$ cat src/rtl/mem_wb_dmem_ctrl_pkg.sv
// Shared types for the MEM->WB data memory controller:
// load funct3 codes, controller state, and the MEM/WB latch bundle.
package mem_wb_dmem_ctrl_pkg;

   localparam int XLEN = 32;

   typedef enum logic [2:0] {
      F3_LB  = 3'b000,
      F3_LH  = 3'b001,
      F3_LW  = 3'b010,
      F3_LBU = 3'b100,
      F3_LHU = 3'b101
   } load_funct3_t;

   typedef enum logic {
      IDLE = 1'b0,
      BUSY = 1'b1
   } dmem_state_t;

   typedef struct packed {
      logic            valid;
      logic [4:0]      rd;
      logic            load_regfile;
      logic [XLEN-1:0] data;
      logic            halt_en;
   } mem_wb_latch_t;

   // size is funct3[1:0]: 01 half, 10 word; stores share the encoding
   function automatic logic misaligned(input logic [1:0] size,
                                       input logic [1:0] off);
      return ((size == 2'b01) && off[0]) ||
             ((size == 2'b10) && (off != 2'b00));
   endfunction

endpackage

$ cat src/rtl/mem_wb_dmem_ctrl_if.sv
// Data cache request/response bus.
// master: controller drives request; slave: cache drives rdata/resp.
interface mem_wb_dmem_ctrl_if #(
   parameter int width = 32
) ();

   logic             data_read;
   logic             data_write;
   logic [3:0]       data_mbe;
   logic [width-1:0] data_addr;
   logic [width-1:0] data_wdata;
   logic [width-1:0] data_rdata;
   logic             data_resp;

   modport master (
      output data_read, data_write, data_mbe,
      output data_addr, data_wdata,
      input  data_rdata, data_resp
   );

   modport slave (
      input  data_read, data_write, data_mbe,
      input  data_addr, data_wdata,
      output data_rdata, data_resp
   );

endinterface

$ cat src/rtl/mem_wb_dmem_ctrl_load_align.sv
// Load alignment: shifts the cache word by the byte offset and
// sign/zero-extends per funct3. Ports: rdata, offset, funct3 -> word.
module mem_wb_dmem_ctrl_load_align
   import mem_wb_dmem_ctrl_pkg::*;
#(
   parameter int width = XLEN
) (
   input  logic [width-1:0] rdata,
   input  logic [1:0]       offset,
   input  logic [2:0]       funct3,
   output logic [width-1:0] word
);

   logic [width-1:0] shifted;

   always_comb begin
      shifted = rdata >> {offset, 3'b000};
      word    = shifted;
      unique case (funct3)
         F3_LB:   word = {{(width-8){shifted[7]}}, shifted[7:0]};
         F3_LH:   word = {{(width-16){shifted[15]}}, shifted[15:0]};
         F3_LBU:  word = {{(width-8){1'b0}}, shifted[7:0]};
         F3_LHU:  word = {{(width-16){1'b0}}, shifted[15:0]};
         default: word = shifted;
      endcase
   end

endmodule

$ cat src/rtl/mem_wb_dmem_ctrl.sv
// MEM->WB controller: holds one data cache request, stalls until resp,
// aligns load data and drives the MEM/WB latch. Cache bus on dmem.
module mem_wb_dmem_ctrl
   import mem_wb_dmem_ctrl_pkg::*;
#(
   parameter int width = XLEN
) (
   input  logic             clk,
   input  logic             rst,
   input  logic             valid_i,
   input  logic             mem_read_i,
   input  logic             mem_write_i,
   input  logic [width-1:0] addr_i,
   input  logic [width-1:0] wdata_i,
   input  logic [3:0]       byte_en_i,
   input  logic [2:0]       funct3_i,
   input  logic [4:0]       rd_i,
   input  logic             load_regfile_i,
   input  logic [width-1:0] alu_out_i,
   input  logic             halt_en_i,
   output logic             stall_o,
   mem_wb_dmem_ctrl_if.master dmem,
   output logic             wb_valid_o,
   output logic [4:0]       wb_rd_o,
   output logic             wb_load_regfile_o,
   output logic [width-1:0] wb_data_o,
   output logic             wb_halt_en_o,
   output logic             misalign_o
);

   dmem_state_t      state;
   logic             read_q;
   logic             write_q;
   logic [width-1:0] addr_q;
   logic [width-1:0] wdata_q;
   logic [3:0]       mbe_q;
   logic [2:0]       f3_q;
   logic [4:0]       rd_q;
   logic             ld_q;
   logic             halt_q;
   logic             misalign_q;
   mem_wb_latch_t    wb_q;
   logic [width-1:0] load_word;

   logic mem_op;
   logic bad;
   logic accept;

   assign mem_op = valid_i & (mem_read_i | mem_write_i);
   assign bad    = mem_op & misaligned(funct3_i[1:0], addr_i[1:0]);
   assign accept = (state == IDLE) & mem_op & ~bad;

   assign stall_o = accept | ((state == BUSY) & ~dmem.data_resp);

   mem_wb_dmem_ctrl_load_align #(.width(width)) u_align (
      .rdata  (dmem.data_rdata),
      .offset (addr_q[1:0]),
      .funct3 (f3_q),
      .word   (load_word)
   );

   always_ff @(posedge clk or negedge rst) begin
      if (!rst) begin
         state      <= IDLE;
         read_q     <= 1'b0;
         write_q    <= 1'b0;
         addr_q     <= '0;
         wdata_q    <= '0;
         mbe_q      <= '0;
         f3_q       <= '0;
         rd_q       <= '0;
         ld_q       <= 1'b0;
         halt_q     <= 1'b0;
         misalign_q <= 1'b0;
         wb_q       <= '0;
      end else begin
         misalign_q <= 1'b0;
         unique case (state)
            IDLE: begin
               unique case (1'b1)
                  !valid_i: wb_q <= '0;
                  bad: begin
                     misalign_q <= 1'b1;
                     wb_q <= '{valid: 1'b1, rd: rd_i,
                               load_regfile: 1'b0,
                               data: alu_out_i,
                               halt_en: halt_en_i};
                  end
                  accept: begin
                     state   <= BUSY;
                     read_q  <= mem_read_i;
                     write_q <= mem_write_i & ~mem_read_i;
                     addr_q  <= addr_i;
                     wdata_q <= wdata_i;
                     mbe_q   <= byte_en_i;
                     f3_q    <= funct3_i;
                     rd_q    <= rd_i;
                     ld_q    <= load_regfile_i;
                     halt_q  <= halt_en_i;
                     wb_q    <= '0;
                  end
                  default: begin
                     wb_q <= '{valid: 1'b1, rd: rd_i,
                               load_regfile: load_regfile_i,
                               data: alu_out_i,
                               halt_en: halt_en_i};
                  end
               endcase
            end
            BUSY: begin
               if (dmem.data_resp) begin
                  state   <= IDLE;
                  read_q  <= 1'b0;
                  write_q <= 1'b0;
                  wb_q <= '{valid: 1'b1, rd: rd_q,
                            load_regfile: ld_q,
                            data: read_q ? load_word : '0,
                            halt_en: halt_q};
               end else begin
                  wb_q <= '0;
               end
            end
            default: state <= IDLE;
         endcase
      end
   end

   assign dmem.data_read  = read_q;
   assign dmem.data_write = write_q;
   assign dmem.data_mbe   = mbe_q;
   assign dmem.data_addr  = {addr_q[width-1:2], 2'b00};
   assign dmem.data_wdata = wdata_q;

   assign wb_valid_o        = wb_q.valid;
   assign wb_rd_o           = wb_q.rd;
   assign wb_load_regfile_o = wb_q.load_regfile;
   assign wb_data_o         = wb_q.data;
   assign wb_halt_en_o      = wb_q.halt_en;
   assign misalign_o        = misalign_q;

endmodule

$ cat src/flat_wrapper.sv
// flat-port wrapper written by rule: the top's interface ports become plain ports
module mem_wb_dmem_ctrl_flat import mem_wb_dmem_ctrl_pkg::*;
#(
   parameter int width = XLEN
)
  (clk, rst, valid_i, mem_read_i, mem_write_i, addr_i, wdata_i, byte_en_i, funct3_i, rd_i, load_regfile_i, alu_out_i, halt_en_i, stall_o, wb_valid_o, wb_rd_o, wb_load_regfile_o, wb_data_o, wb_halt_en_o, misalign_o, dmem_data_read, dmem_data_write, dmem_data_mbe, dmem_data_addr, dmem_data_wdata, dmem_data_rdata, dmem_data_resp);
  mem_wb_dmem_ctrl_if #(.width(width)) dmem_i ();
  input  logic clk;
  input  logic rst;
  input  logic valid_i;
  input  logic mem_read_i;
  input  logic mem_write_i;
  input  logic [width-1:0] addr_i;
  input  logic [width-1:0] wdata_i;
  input  logic [3:0] byte_en_i;
  input  logic [2:0] funct3_i;
  input  logic [4:0] rd_i;
  input  logic load_regfile_i;
  input  logic [width-1:0] alu_out_i;
  input  logic halt_en_i;
  output logic stall_o;
  output logic wb_valid_o;
  output logic [4:0] wb_rd_o;
  output logic wb_load_regfile_o;
  output logic [width-1:0] wb_data_o;
  output logic wb_halt_en_o;
  output logic misalign_o;
  output wire logic [$bits(dmem_i.data_read)-1:0] dmem_data_read;
  output wire logic [$bits(dmem_i.data_write)-1:0] dmem_data_write;
  output wire logic [$bits(dmem_i.data_mbe)-1:0] dmem_data_mbe;
  output wire logic [$bits(dmem_i.data_addr)-1:0] dmem_data_addr;
  output wire logic [$bits(dmem_i.data_wdata)-1:0] dmem_data_wdata;
  input wire logic [$bits(dmem_i.data_rdata)-1:0] dmem_data_rdata;
  input wire logic [$bits(dmem_i.data_resp)-1:0] dmem_data_resp;
  assign dmem_data_read = dmem_i.data_read;
  assign dmem_data_write = dmem_i.data_write;
  assign dmem_data_mbe = dmem_i.data_mbe;
  assign dmem_data_addr = dmem_i.data_addr;
  assign dmem_data_wdata = dmem_i.data_wdata;
  assign dmem_i.data_rdata = dmem_data_rdata;
  assign dmem_i.data_resp = dmem_data_resp;
  mem_wb_dmem_ctrl #(.width(width)) u_core (.clk(clk), .rst(rst), .valid_i(valid_i), .mem_read_i(mem_read_i), .mem_write_i(mem_write_i), .addr_i(addr_i), .wdata_i(wdata_i), .byte_en_i(byte_en_i), .funct3_i(funct3_i), .rd_i(rd_i), .load_regfile_i(load_regfile_i), .alu_out_i(alu_out_i), .halt_en_i(halt_en_i), .stall_o(stall_o), .dmem(dmem_i), .wb_valid_o(wb_valid_o), .wb_rd_o(wb_rd_o), .wb_load_regfile_o(wb_load_regfile_o), .wb_data_o(wb_data_o), .wb_halt_en_o(wb_halt_en_o), .misalign_o(misalign_o));
endmodule
$ cat config.mk
export PLATFORM = asap7
export DESIGN_NAME = mem_wb_dmem_ctrl_flat
export DESIGN_NICKNAME = d
export VERILOG_FILES = /design/src/rtl/mem_wb_dmem_ctrl_pkg.sv /design/src/rtl/mem_wb_dmem_ctrl_if.sv /design/src/rtl/mem_wb_dmem_ctrl_load_align.sv /design/src/rtl/mem_wb_dmem_ctrl.sv /design/src/flat_wrapper.sv
export SDC_FILE = /design/constraint.sdc
export NUM_CORES = 1
export LEC_CHECK = 0
export BUFFER_PORTS_ARGS = -buffer_cell BUFx2_ASAP7_75t_R
export CAP_MARGIN = 40
export CORE_MARGIN = 0.75
export CORE_UTILIZATION = 45
export CORNER = BC
export CTS_CLUSTER_DIAMETER = 10
export DETAILED_ROUTE_END_ITERATION = 16
export PLACE_DENSITY_LB_ADDON = 0.08
export SLEW_MARGIN = 20
export SYNTH_ARGS = -nofsm -noshare
export SYNTH_HDL_FRONTEND = slang
export SYNTH_SLANG_ARGS = --single-unit
$ cat constraint.sdc
# times in ps, capacitances in fF
create_clock -name clk -period 240 [get_ports clk]
set_input_delay 72 -clock clk [delete_from_list [all_inputs] [get_ports clk]]
set_output_delay 72 -clock clk [all_outputs]
set_load 2 [all_outputs]
==> flow_metrics.tcl, run 1 <==
set metrics [dict create \
    synth_area_leaders "DFFASRHQNx1 54%, AO21x1 13%, AND2x2 10%, INVx1 5.9%, BUFx2 5.4%" \
    grt_pass1_wl_um 3164 \
    synth.top_cell.area_share 0.5358 \
    power.density_nw_per_um2 22690 \
    grt_overflow 0 \
    leakage_nw 56.30 \
    max_clock_freq_ghz 4.046 \
    wirelength_um 2050 \
    critical_path.slowest_cell "DFFASRHQNx1" \
    relSlewSlack 0.5928 \
    dpl_cell_area_um2 110.7 \
    numCtsBuffers 17 \
    worstPathCellList "AND2x4, OAI21x1, OR2x2, OAI21x1, BUFx3" \
    ctsHoldBuffers 0 \
    setup_tns_ps -7.186 \
    critical-path-top-delay-family "flip-flops" \
    path_max_fanout 2 \
    violations "setup timing" \
    cp.arrival_ps 175 \
    setup_ws_ps -7.186 \
    finalHoldViolCount 0 \
    total_power_mw 2.645 \
    clock_skew_ps 3.490 \
    dr.first_iter.drc_count 171 \
    crit_top_cell "OAI21x1" \
    worstSetupEndpointType "output port" \
    synthArstFlopShare 1.000 \
    yosysWarnings 1 \
    finalMaxSlewViolations 0 \
    syn_area_per_cell_um2 0.1390 \
    syn_to_final_growth_pct 35.07 \
    fin_area_um2 116.6 \
    worst_slew_pin_slew_ps 130.3 \
    status "finished with violations" \
    drive_gt1_frac 0.4501 \
    place_hpwl_um 1594 \
    synth_cell_type_count 28 \
    gp_congestion 0.5617 \
    max_stage_delay_ps 45 \
    cts_root_buf "BUFx4" \
    cts_sinks 122 \
    ys_seq_area_frac 0.5358 \
    min_period_ps 247.2 \
    grt_start_max_net_pins 57 \
    start_kind "flop" \
    finalCritPeriodShare 1.030 \
    die-area_um2 235.6 \
    vias 6830 \
    diodes 0 \
    drtAntennaViolNets 0 \
    synth_top_area_cell "DFFASRHQNx1" \
    grt_util_all_layers 0.1080 \
    clk_pin_slew_ps 12 \
    cts_tree "done" \
    hold_path.class "input port to async pin" \
    setup_violations 1 \
    dp.cells 1056 \
    netlist_instances 621 \
    dr.pass1.iters 3 \
    initial_core_util 0.4534 \
    cap_violations 0 \
    wire_per_inst_um 1.876 \
    yosysMostFrequentCell "AO21x1" \
    die_y_um 15.35 \
    syn_area_um2 86.31 \
    htree_num_levels 4 \
    io_pins 260 \
    hold_ws_ps 18.56 \
    port_buffers 257 \
    synth_flop_cell "DFFASRHQNx1" \
    drc 0 \
    nNetsFinal 1126 \
    vias_per_cell 6.249 \
    grt_setup_unrepaired "yes" \
    clk_latency_ps 61 \
    grt_pass1_vias 6658 \
    core_um2 190.4 \
    fp-row-count 51 \
    required_ps 168 \
    worstSetupPathType "flop to output port" \
    path_buf_inv 1 \
    final_cells 1093 \
    synthTopCellsByCount "125 x AO21x1, 122 x DFFASRHQNx1, 117 x INVx1" \
    peakVddDrop_v 0.006743 \
    die_width_um 15.35 \
    clockBufferDepth 2 \
    ys_ff_latch 122 \
]
registers in the layout, indices dropped and copies added (netlist names):
signal and flops:
u_core.addr_q 32, u_core.dmem.data_wdata 32, u_core.wb_data_o 32, u_core.rd_q 5, u_core.wb_rd_o 5, u_core.dmem.data_mbe 4, u_core.f3_q 3, u_core.dmem.data_read 1
u_core.dmem.data_write 1, u_core.halt_q 1, u_core.ld_q 1, u_core.misalign_o 1, u_core.state 1, u_core.wb_halt_en_o 1, u_core.wb_load_regfile_o 1, u_core.wb_valid_o 1
path summary, 6_finish.rpt:
kind | start | end | slack (ps) | depth (start not counted)
setup / recovery | u_core.state | stall_o | -7 | 5
hold reg to reg | u_core.halt_q | u_core.wb_halt_en_o | 45 | 2
setup reg to reg | u_core.addr_q[0] | u_core.wb_data_o[23] | 22 | 5
hold / removal | rst | u_core.addr_q[30] | 19 | 1
min in group clk | dmem_data_resp | u_core.state | 20 | 2
max in group asynchronous | rst | u_core.wb_data_o[31] | 144 | 2
routing by layer:
metal  wire length [um]  track usage  up-vias
M1                    -            -     2547
M2                  676       0.2353     3579
M3                  959       0.2091      555
M4                  287      0.04550      149
M5                  125      0.04506        0
M6                    0            0        0
M7                    0            0        -
per-stage QoR:
step | setup WS (ps) | utilization
6_report | -7.186 | 0.6124
5_1_grt | -13.97 | 0.6124
4_1_cts | -7.912 | 0.6115
3_5_place_dp | 9.617 | 0.5815
3_3_place_gp | 10.01 | 0.5815
2_1_floorplan | 0.6284 | -
layout make-up:
type | instances | area [um^2]
Clock inverter | 11 | 1.196
Tie cell | 124 | 5.424
Multi-Input combinational cell | 311 | 29.85
Clock buffer | 21 | 4.243
Tap cell | 102 | 2.974
Fill cell | 1077 | 73.77
Inverter | 120 | 5.293
Sequential cell | 122 | 46.25
Timing Repair Buffer | 282 | 21.36
repair_timing:
| item | 4_1_cts | 5_1_grt |
|---|---|---|
| setup buffers | 3 | 2 |
| endpoints found under the setup margin | 1 | 1 |
| pin swaps | 1 | 2 |
| endpoints found under the hold margin | 0 | 0 |
| gates resized for setup | 1 | 0 |
worst register-to-register path, delay by kind of cell (launching register included):
family	cells	stage delay, ps
compound gates	3	73
flops	1	55
simple gates	1	44
buf+inv	1	32
report_power, final:
| part | internal, mW | switching [mW] |
|---|---|---|
| Clock | 0.523 | 0.352 |
| Sequential | 0.829 | 0.0598 |
| Combinational | 0.431 | 0.449 |
| Total | 1.78 | 0.861 |
cells by family after synthesis:
family          count (synthesis)  share of synthesized area
compound gates                184                     0.2123
other cells                     2                   0.001014
flops                         122                     0.5358
simple gates                  127                     0.1328
buf+inv                       186                     0.1181
layout by cell type, fill, tap and decap left out, types with 4 or more instances in the layout:
cell type,count
AND3x1,10
AO21x1,125
BUFx2,255
OA21x2,16
BUFx10,16
AO32x1,15
TIEHIx1,122
AND2x2,101
BUFx6f,7
DFFASRHQNx1,122
AO221x1,16
BUFx3,20
INVx1,117
OAI21x1,4
INVx4,4
NAND2x1,4
(Power assumes the default switching activity.)
==> run 2, diff against run 1 <==
--- a/config.mk
+++ b/config.mk
@@ -7,6 +7,7 @@
 export LEC_CHECK = 0
 export BUFFER_PORTS_ARGS = -buffer_cell BUFx2_ASAP7_75t_R
 export CAP_MARGIN = 40
+export CORE_ASPECT_RATIO = 0.9
 export CORE_MARGIN = 0.75
 export CORE_UTILIZATION = 45
 export CORNER = BC
==> flow_metrics.tcl, run 2 (same netlist as run 1, synthesis figures left out) <==
set metrics [dict create \
    total_power_mw 2.598 \
    hold_path.class "input port to async pin" \
    grt_setup_unrepaired "yes" \
    wl_m3_um 961 \
    internal_power_mw 1.732 \
    gp_congestion 0.5884 \
    m2_length_um 744 \
    critical_path.slowest_cell "DFFASRHQNx1" \
    drtAntennaViolNets 0 \
    dp_slack_ps 7.065 \
    worstSetupPathType "flop to output port" \
    grt_overflow 0 \
    start_kind "flop" \
    diodes 0 \
    wire_per_inst_um 1.937 \
    final_common_cell "BUFx2" \
    finalHoldViolCount 0 \
    ctsHoldBuffers 0 \
    dp.cells 1046 \
    setup_ws_ps -8.182 \
    finalMaxSlewViolations 0 \
    clock_skew_ps 5.918 \
    cap_violations 0 \
    required_ps 168 \
    port_buffers 257 \
    violations "setup timing" \
    clockBufferDepth 2 \
    initial_core_util 0.4568 \
    dr.pass1.iters 4 \
    pwr-share-comb 0.337 \
    p_sw_frac 0.3332 \
    relSlewSlack 0.6180 \
    grt_start_max_net_pins 69 \
    setup_violations 1 \
    worstSetupEndpointType "output port" \
    path_buf_inv 1 \
    wl_m4_um 244 \
    vias_per_cell 6.355 \
    power.density_nw_per_um2 22530 \
    setup_tns_ps -8.182 \
    clk_pin_slew_ps 11 \
    crit_top_cell "OAI21x1" \
    finalCritPeriodShare 1.034 \
    nNetsFinal 1119 \
    cts_tree "done" \
    fp-row-count 48 \
    grt_util_all_layers 0.1093 \
    cts_root_buf "BUFx4" \
    grt_pass1_wl_um 3231 \
    filler_cell_count 1061 \
    vias 6863 \
    io_pins 260 \
    place_hpwl_um 1611 \
    clk_latency_ps 64 \
    min_period_ps 248.2 \
    power.switching_mw 0.8656 \
    cp.arrival_ps 176 \
    cts_sinks 122 \
    core_um2 189.0 \
    dr.first_iter.drc_count 167 \
    max_stage_delay_ps 45 \
    path_max_fanout 2 \
    final_cell_mix "256 x BUFx2, 125 x AO21x1, 122 x DFFASRHQNx1, 122 x TIEHIx1, 117 x INVx1" \
    worstPathCellList "AND2x4, OAI21x1, OR2x2, OAI21x1, BUFx3" \
    drive_gt1_frac 0.4461 \
    clock_power_share 0.320 \
    seqPwrFrac 0.343 \
    peakVddDrop_v 0.006926 \
    die-area_um2 235.6 \
    syn_to_final_growth_pct 33.60 \
    htree_num_levels 4 \
    die_width_um 16.10 \
    grt_pass1_vias 6900 \
    worst_slew_pin_slew_ps 122.2 \
    drc 0 \
    critical-path-top-delay-family "flip-flops" \
    leakage_nw 55.26 \
    die_y_um 14.64 \
    numCtsBuffers 17 \
    status "finished with violations" \
    max_clock_freq_ghz 4.029 \
    final_cells 1080 \
    wirelength_um 2092 \
]
[run 2: changes by cell type in the layout (fill, tap and decap cells not counted), sizes merged]
cell,previous run,this run
INV,130,131
BUF,303,295
[run 2: routing by layer]
metal,vias to the layer above,global-route usage,share of wire
M7,-,0,0
M6,0,0,0
M5,0,0.05022,0.068
M4,160,0.04276,0.12
M3,538,0.2067,0.46
M2,3632,0.2414,0.36
M1,2533,-,-
[run 2: power groups by stage]
stage	Sequential (mW)	Combinational [mW]	Clock, mW
finish	0.891	0.876	0.831
global route	0.899	0.918	0.870
CTS	0.892	0.877	0.840
detailed placement	0.904	0.871	0
global placement	0.902	0.863	0
floorplan	0.893	0.643	0
[run 2: metrics by stage]
| stage | hold slack (ps) | utilization | instance area (um^2) |
|---|---|---|---|
| after floorplan | 44.55 | - | 91.69 |
| after detailed placement | 44.23 | 0.5821 | 110.0 |
| after CTS | 13.80 | 0.6103 | 115.3 |
| after global placement | 43.93 | 0.5821 | 110.0 |
| after global routing | 10.68 | 0.6103 | 115.3 |
| final | 14.11 | 0.6103 | 115.3 |
[run 2: path summary, 6_finish.rpt]
kind / cells past startpoint / slack [ps] / endpoint / startpoint
max reg2reg: 7 / 40 / u_core.addr_q[28] / u_core.state
min: 1 / 14 / u_core.dmem.data_wdata[30] / rst
min in group clk: 2 / 20 / u_core.wb_data_o[6] / alu_out_i[6]
max: 5 / -8 / stall_o / u_core.state
min reg2reg: 2 / 45 / u_core.wb_rd_o[3] / u_core.rd_q[3]
max in group asynchronous: 2 / 154 / u_core.addr_q[2] / rst
[run 2: worst reg2reg max path, stage delays in order, from the launching register on]
cell and delay (ps):
DFFASRHQNx1 45, AND2x4 18, OAI21x1 9, BUFx3 17, NOR2x2 11, BUFx6f 20, AND2x2 54, AO21x1 12
[run 2: area by class of cell]
cell class	count	area [um^2]	share of cell area
Clock inverter	12	1.283	0.01113
Tie cell	124	5.424	0.04704
Inverter	120	5.293	0.04590
Multi-Input combinational cell	311	29.85	0.2588
Sequential cell	122	46.25	0.4011
Timing Repair Buffer	275	20.57	0.1784
Tap cell	96	2.799	0.02428
Clock buffer	20	3.849	0.03338
[run 2: repair_timing]
action	4_1_cts	5_1_grt
endpoints found under the setup margin	1	1
hold endpoints to repair	0	0
resized for setup	1	0
setup buffers	2	0
==> run 3, diff against run 2 <==
--- a/config.mk
+++ b/config.mk
@@ -9,9 +9,10 @@
 export CAP_MARGIN = 40
 export CORE_ASPECT_RATIO = 0.9
 export CORE_MARGIN = 0.75
-export CORE_UTILIZATION = 45
+export CORE_UTILIZATION = 35
 export CORNER = BC
 export CTS_CLUSTER_DIAMETER = 10
+export CTS_CLUSTER_SIZE = 30
 export DETAILED_ROUTE_END_ITERATION = 16
 export PLACE_DENSITY_LB_ADDON = 0.08
 export SLEW_MARGIN = 20
==> constraint.sdc (replaced) <==
# times in ps, capacitances in fF
create_clock -name clk -period 290 [get_ports clk]
set_input_delay 87 -clock clk [delete_from_list [all_inputs] [get_ports clk]]
set_output_delay 87 -clock clk [all_outputs]
set_load 2 [all_outputs]
==> flow_metrics.tcl, run 3 (same netlist as run 1, synthesis figures left out) <==
set metrics [dict create \
    pwr-share-comb 0.330 \
    min_period_ps 280.7 \
    wire_per_inst_um 1.972 \
    cap_violations 0 \
    worstRegToRegCells 6 \
    dp_slack_ps 1.487 \
    finalHoldViolCount 0 \
    relSlewSlack 0.6126 \
    drtAntennaViolNets 0 \
    finalMaxSlewViolations 0 \
    setup_tns_ps 0 \
    worstSetupPathType "flop to output port" \
    p_sw_frac 0.3289 \
    dr.pass1.iters 3 \
    total_power_mw 2.179 \
    clock_power_share 0.333 \
    hold_path.class "input port to flop" \
    status "completed" \
    io_pins 260 \
    drive_gt1_frac 0.4444 \
    gp_congestion 0.5389 \
    cts_tree "done" \
    start_kind "flop" \
    die-area_um2 296.0 \
    r2r_end "u_core.wb_data_o[17]" \
    dpl_cell_area_um2 110.2 \
    timing.rr.start "u_core.state" \
    fin_area_um2 115.8 \
    diodes 0 \
    internal_power_mw 1.462 \
    final_cells 1089 \
    syn_to_final_growth_pct 34.12 \
    seqPwrFrac 0.337 \
    clockBufferDepth 2 \
    finalCritPeriodShare 0.9681 \
    worst_slew_pin_slew_ps 124.0 \
    cts_sinks 122 \
    grt_pass1_wl_um 3239 \
    die_width_um 18.05 \
    nNetsFinal 1116 \
    required_ps 203 \
    fp-row-count 54 \
    r2r_setup_slack_ps 46 \
    clk_pin_slew_ps 13 \
    wirelength_um 2148 \
    htree_num_levels 4 \
    die_y_um 16.40 \
    ctsHoldBuffers 0 \
    max_clock_freq_ghz 3.562 \
    vias_per_cell 6.154 \
    dp.cells 1055 \
    grt_overflow 0 \
    hold_ws_ps 32.19 \
    vias 6702 \
    crit_end "stall_o" \
    leakage_nw 55.45 \
    port_buffers 257 \
    power.switching_mw 0.7166 \
    setup_violations 0 \
    post-route-util 0.4805 \
    cts_root_buf "BUFx4" \
    peakVddDrop_v 0.007938 \
    grt_start_max_net_pins 55 \
    path_max_fanout 3 \
    clock_skew_ps 4.801 \
    drc 0 \
    power.density_nw_per_um2 18820 \
    place_hpwl_um 1620 \
    clk_latency_ps 63 \
    initial_core_util 0.3583 \
    crit_start "u_core.state" \
    worstSetupEndpointType "output port" \
    final_cell_mix "256 x BUFx2, 125 x AO21x1, 122 x DFFASRHQNx1, 122 x TIEHIx1, 117 x INVx1" \
    core_um2 240.9 \
    grt_util_all_layers 0.08816 \
    grt_pass1_vias 6372 \
    final_common_cell "BUFx2" \
    dr.first_iter.drc_count 169 \
    filler_cell_count 1373 \
    setup_ws_ps 9.258 \
    numCtsBuffers 17 \
    cp.arrival_ps 194 \
    grt_setup_unrepaired "no" \
]
-- run 3: worst min-delay path by stage --
stage / start / to / slack, ps / cells past startpoint
floorplan: u_core.dmem.data_write / u_core.dmem.data_write / 45 / 2
global placement: u_core.state / u_core.state / 45 / 1
detailed placement: u_core.state / u_core.state / 44 / 1
CTS: dmem_data_resp / u_core.state / 32 / 2
global route: dmem_data_resp / u_core.state / 31 / 2
finish: dmem_data_resp / u_core.state / 32 / 2
-- run 3: area by class of cell --
class	count	area, um^2	share of cell area
timing repair buffer	272	20.41	0.1763
clock inverter	11	1.210	0.01045
tie	124	5.424	0.04685
multi-input combinational	311	29.85	0.2578
sequential	122	46.25	0.3995
tap	108	3.149	0.02720
clock buffer	21	4.184	0.03615
inverter	120	5.293	0.04572
-- run 3: power groups by stage --
stage               registers [mW]  logic, mW  clock network (mW)
floorplan                    0.739      0.532                   0
global placement             0.744      0.722                   0
detailed placement           0.745      0.722                   0
CTS                          0.735      0.724               0.734
global route                 0.740      0.760               0.754
finish                       0.734      0.719               0.725
-- run 3: worst max-delay path, stage by stage, from the launching register on --
cell and delay, ps:
DFFASRHQNx1 49, AND2x4 19, OAI21x1 13, OR2x2 23, OAI21x1 7, BUFx2 17
-- run 3: repair_timing --
item                                    CTS  global route
setup buffers                             0             2
gates resized for setup                   0             0
endpoints found under the setup margin    0             1
-- run 3: per-layer routing --
layer,vias to the layer above,global-route usage,wire (um)
M7,-,0,0
M5,0,0.03217,124
M1,2527,-,-
M4,148,0.04365,243
M6,0,0,0
M3,467,0.1594,934
M2,3560,0.2029,845
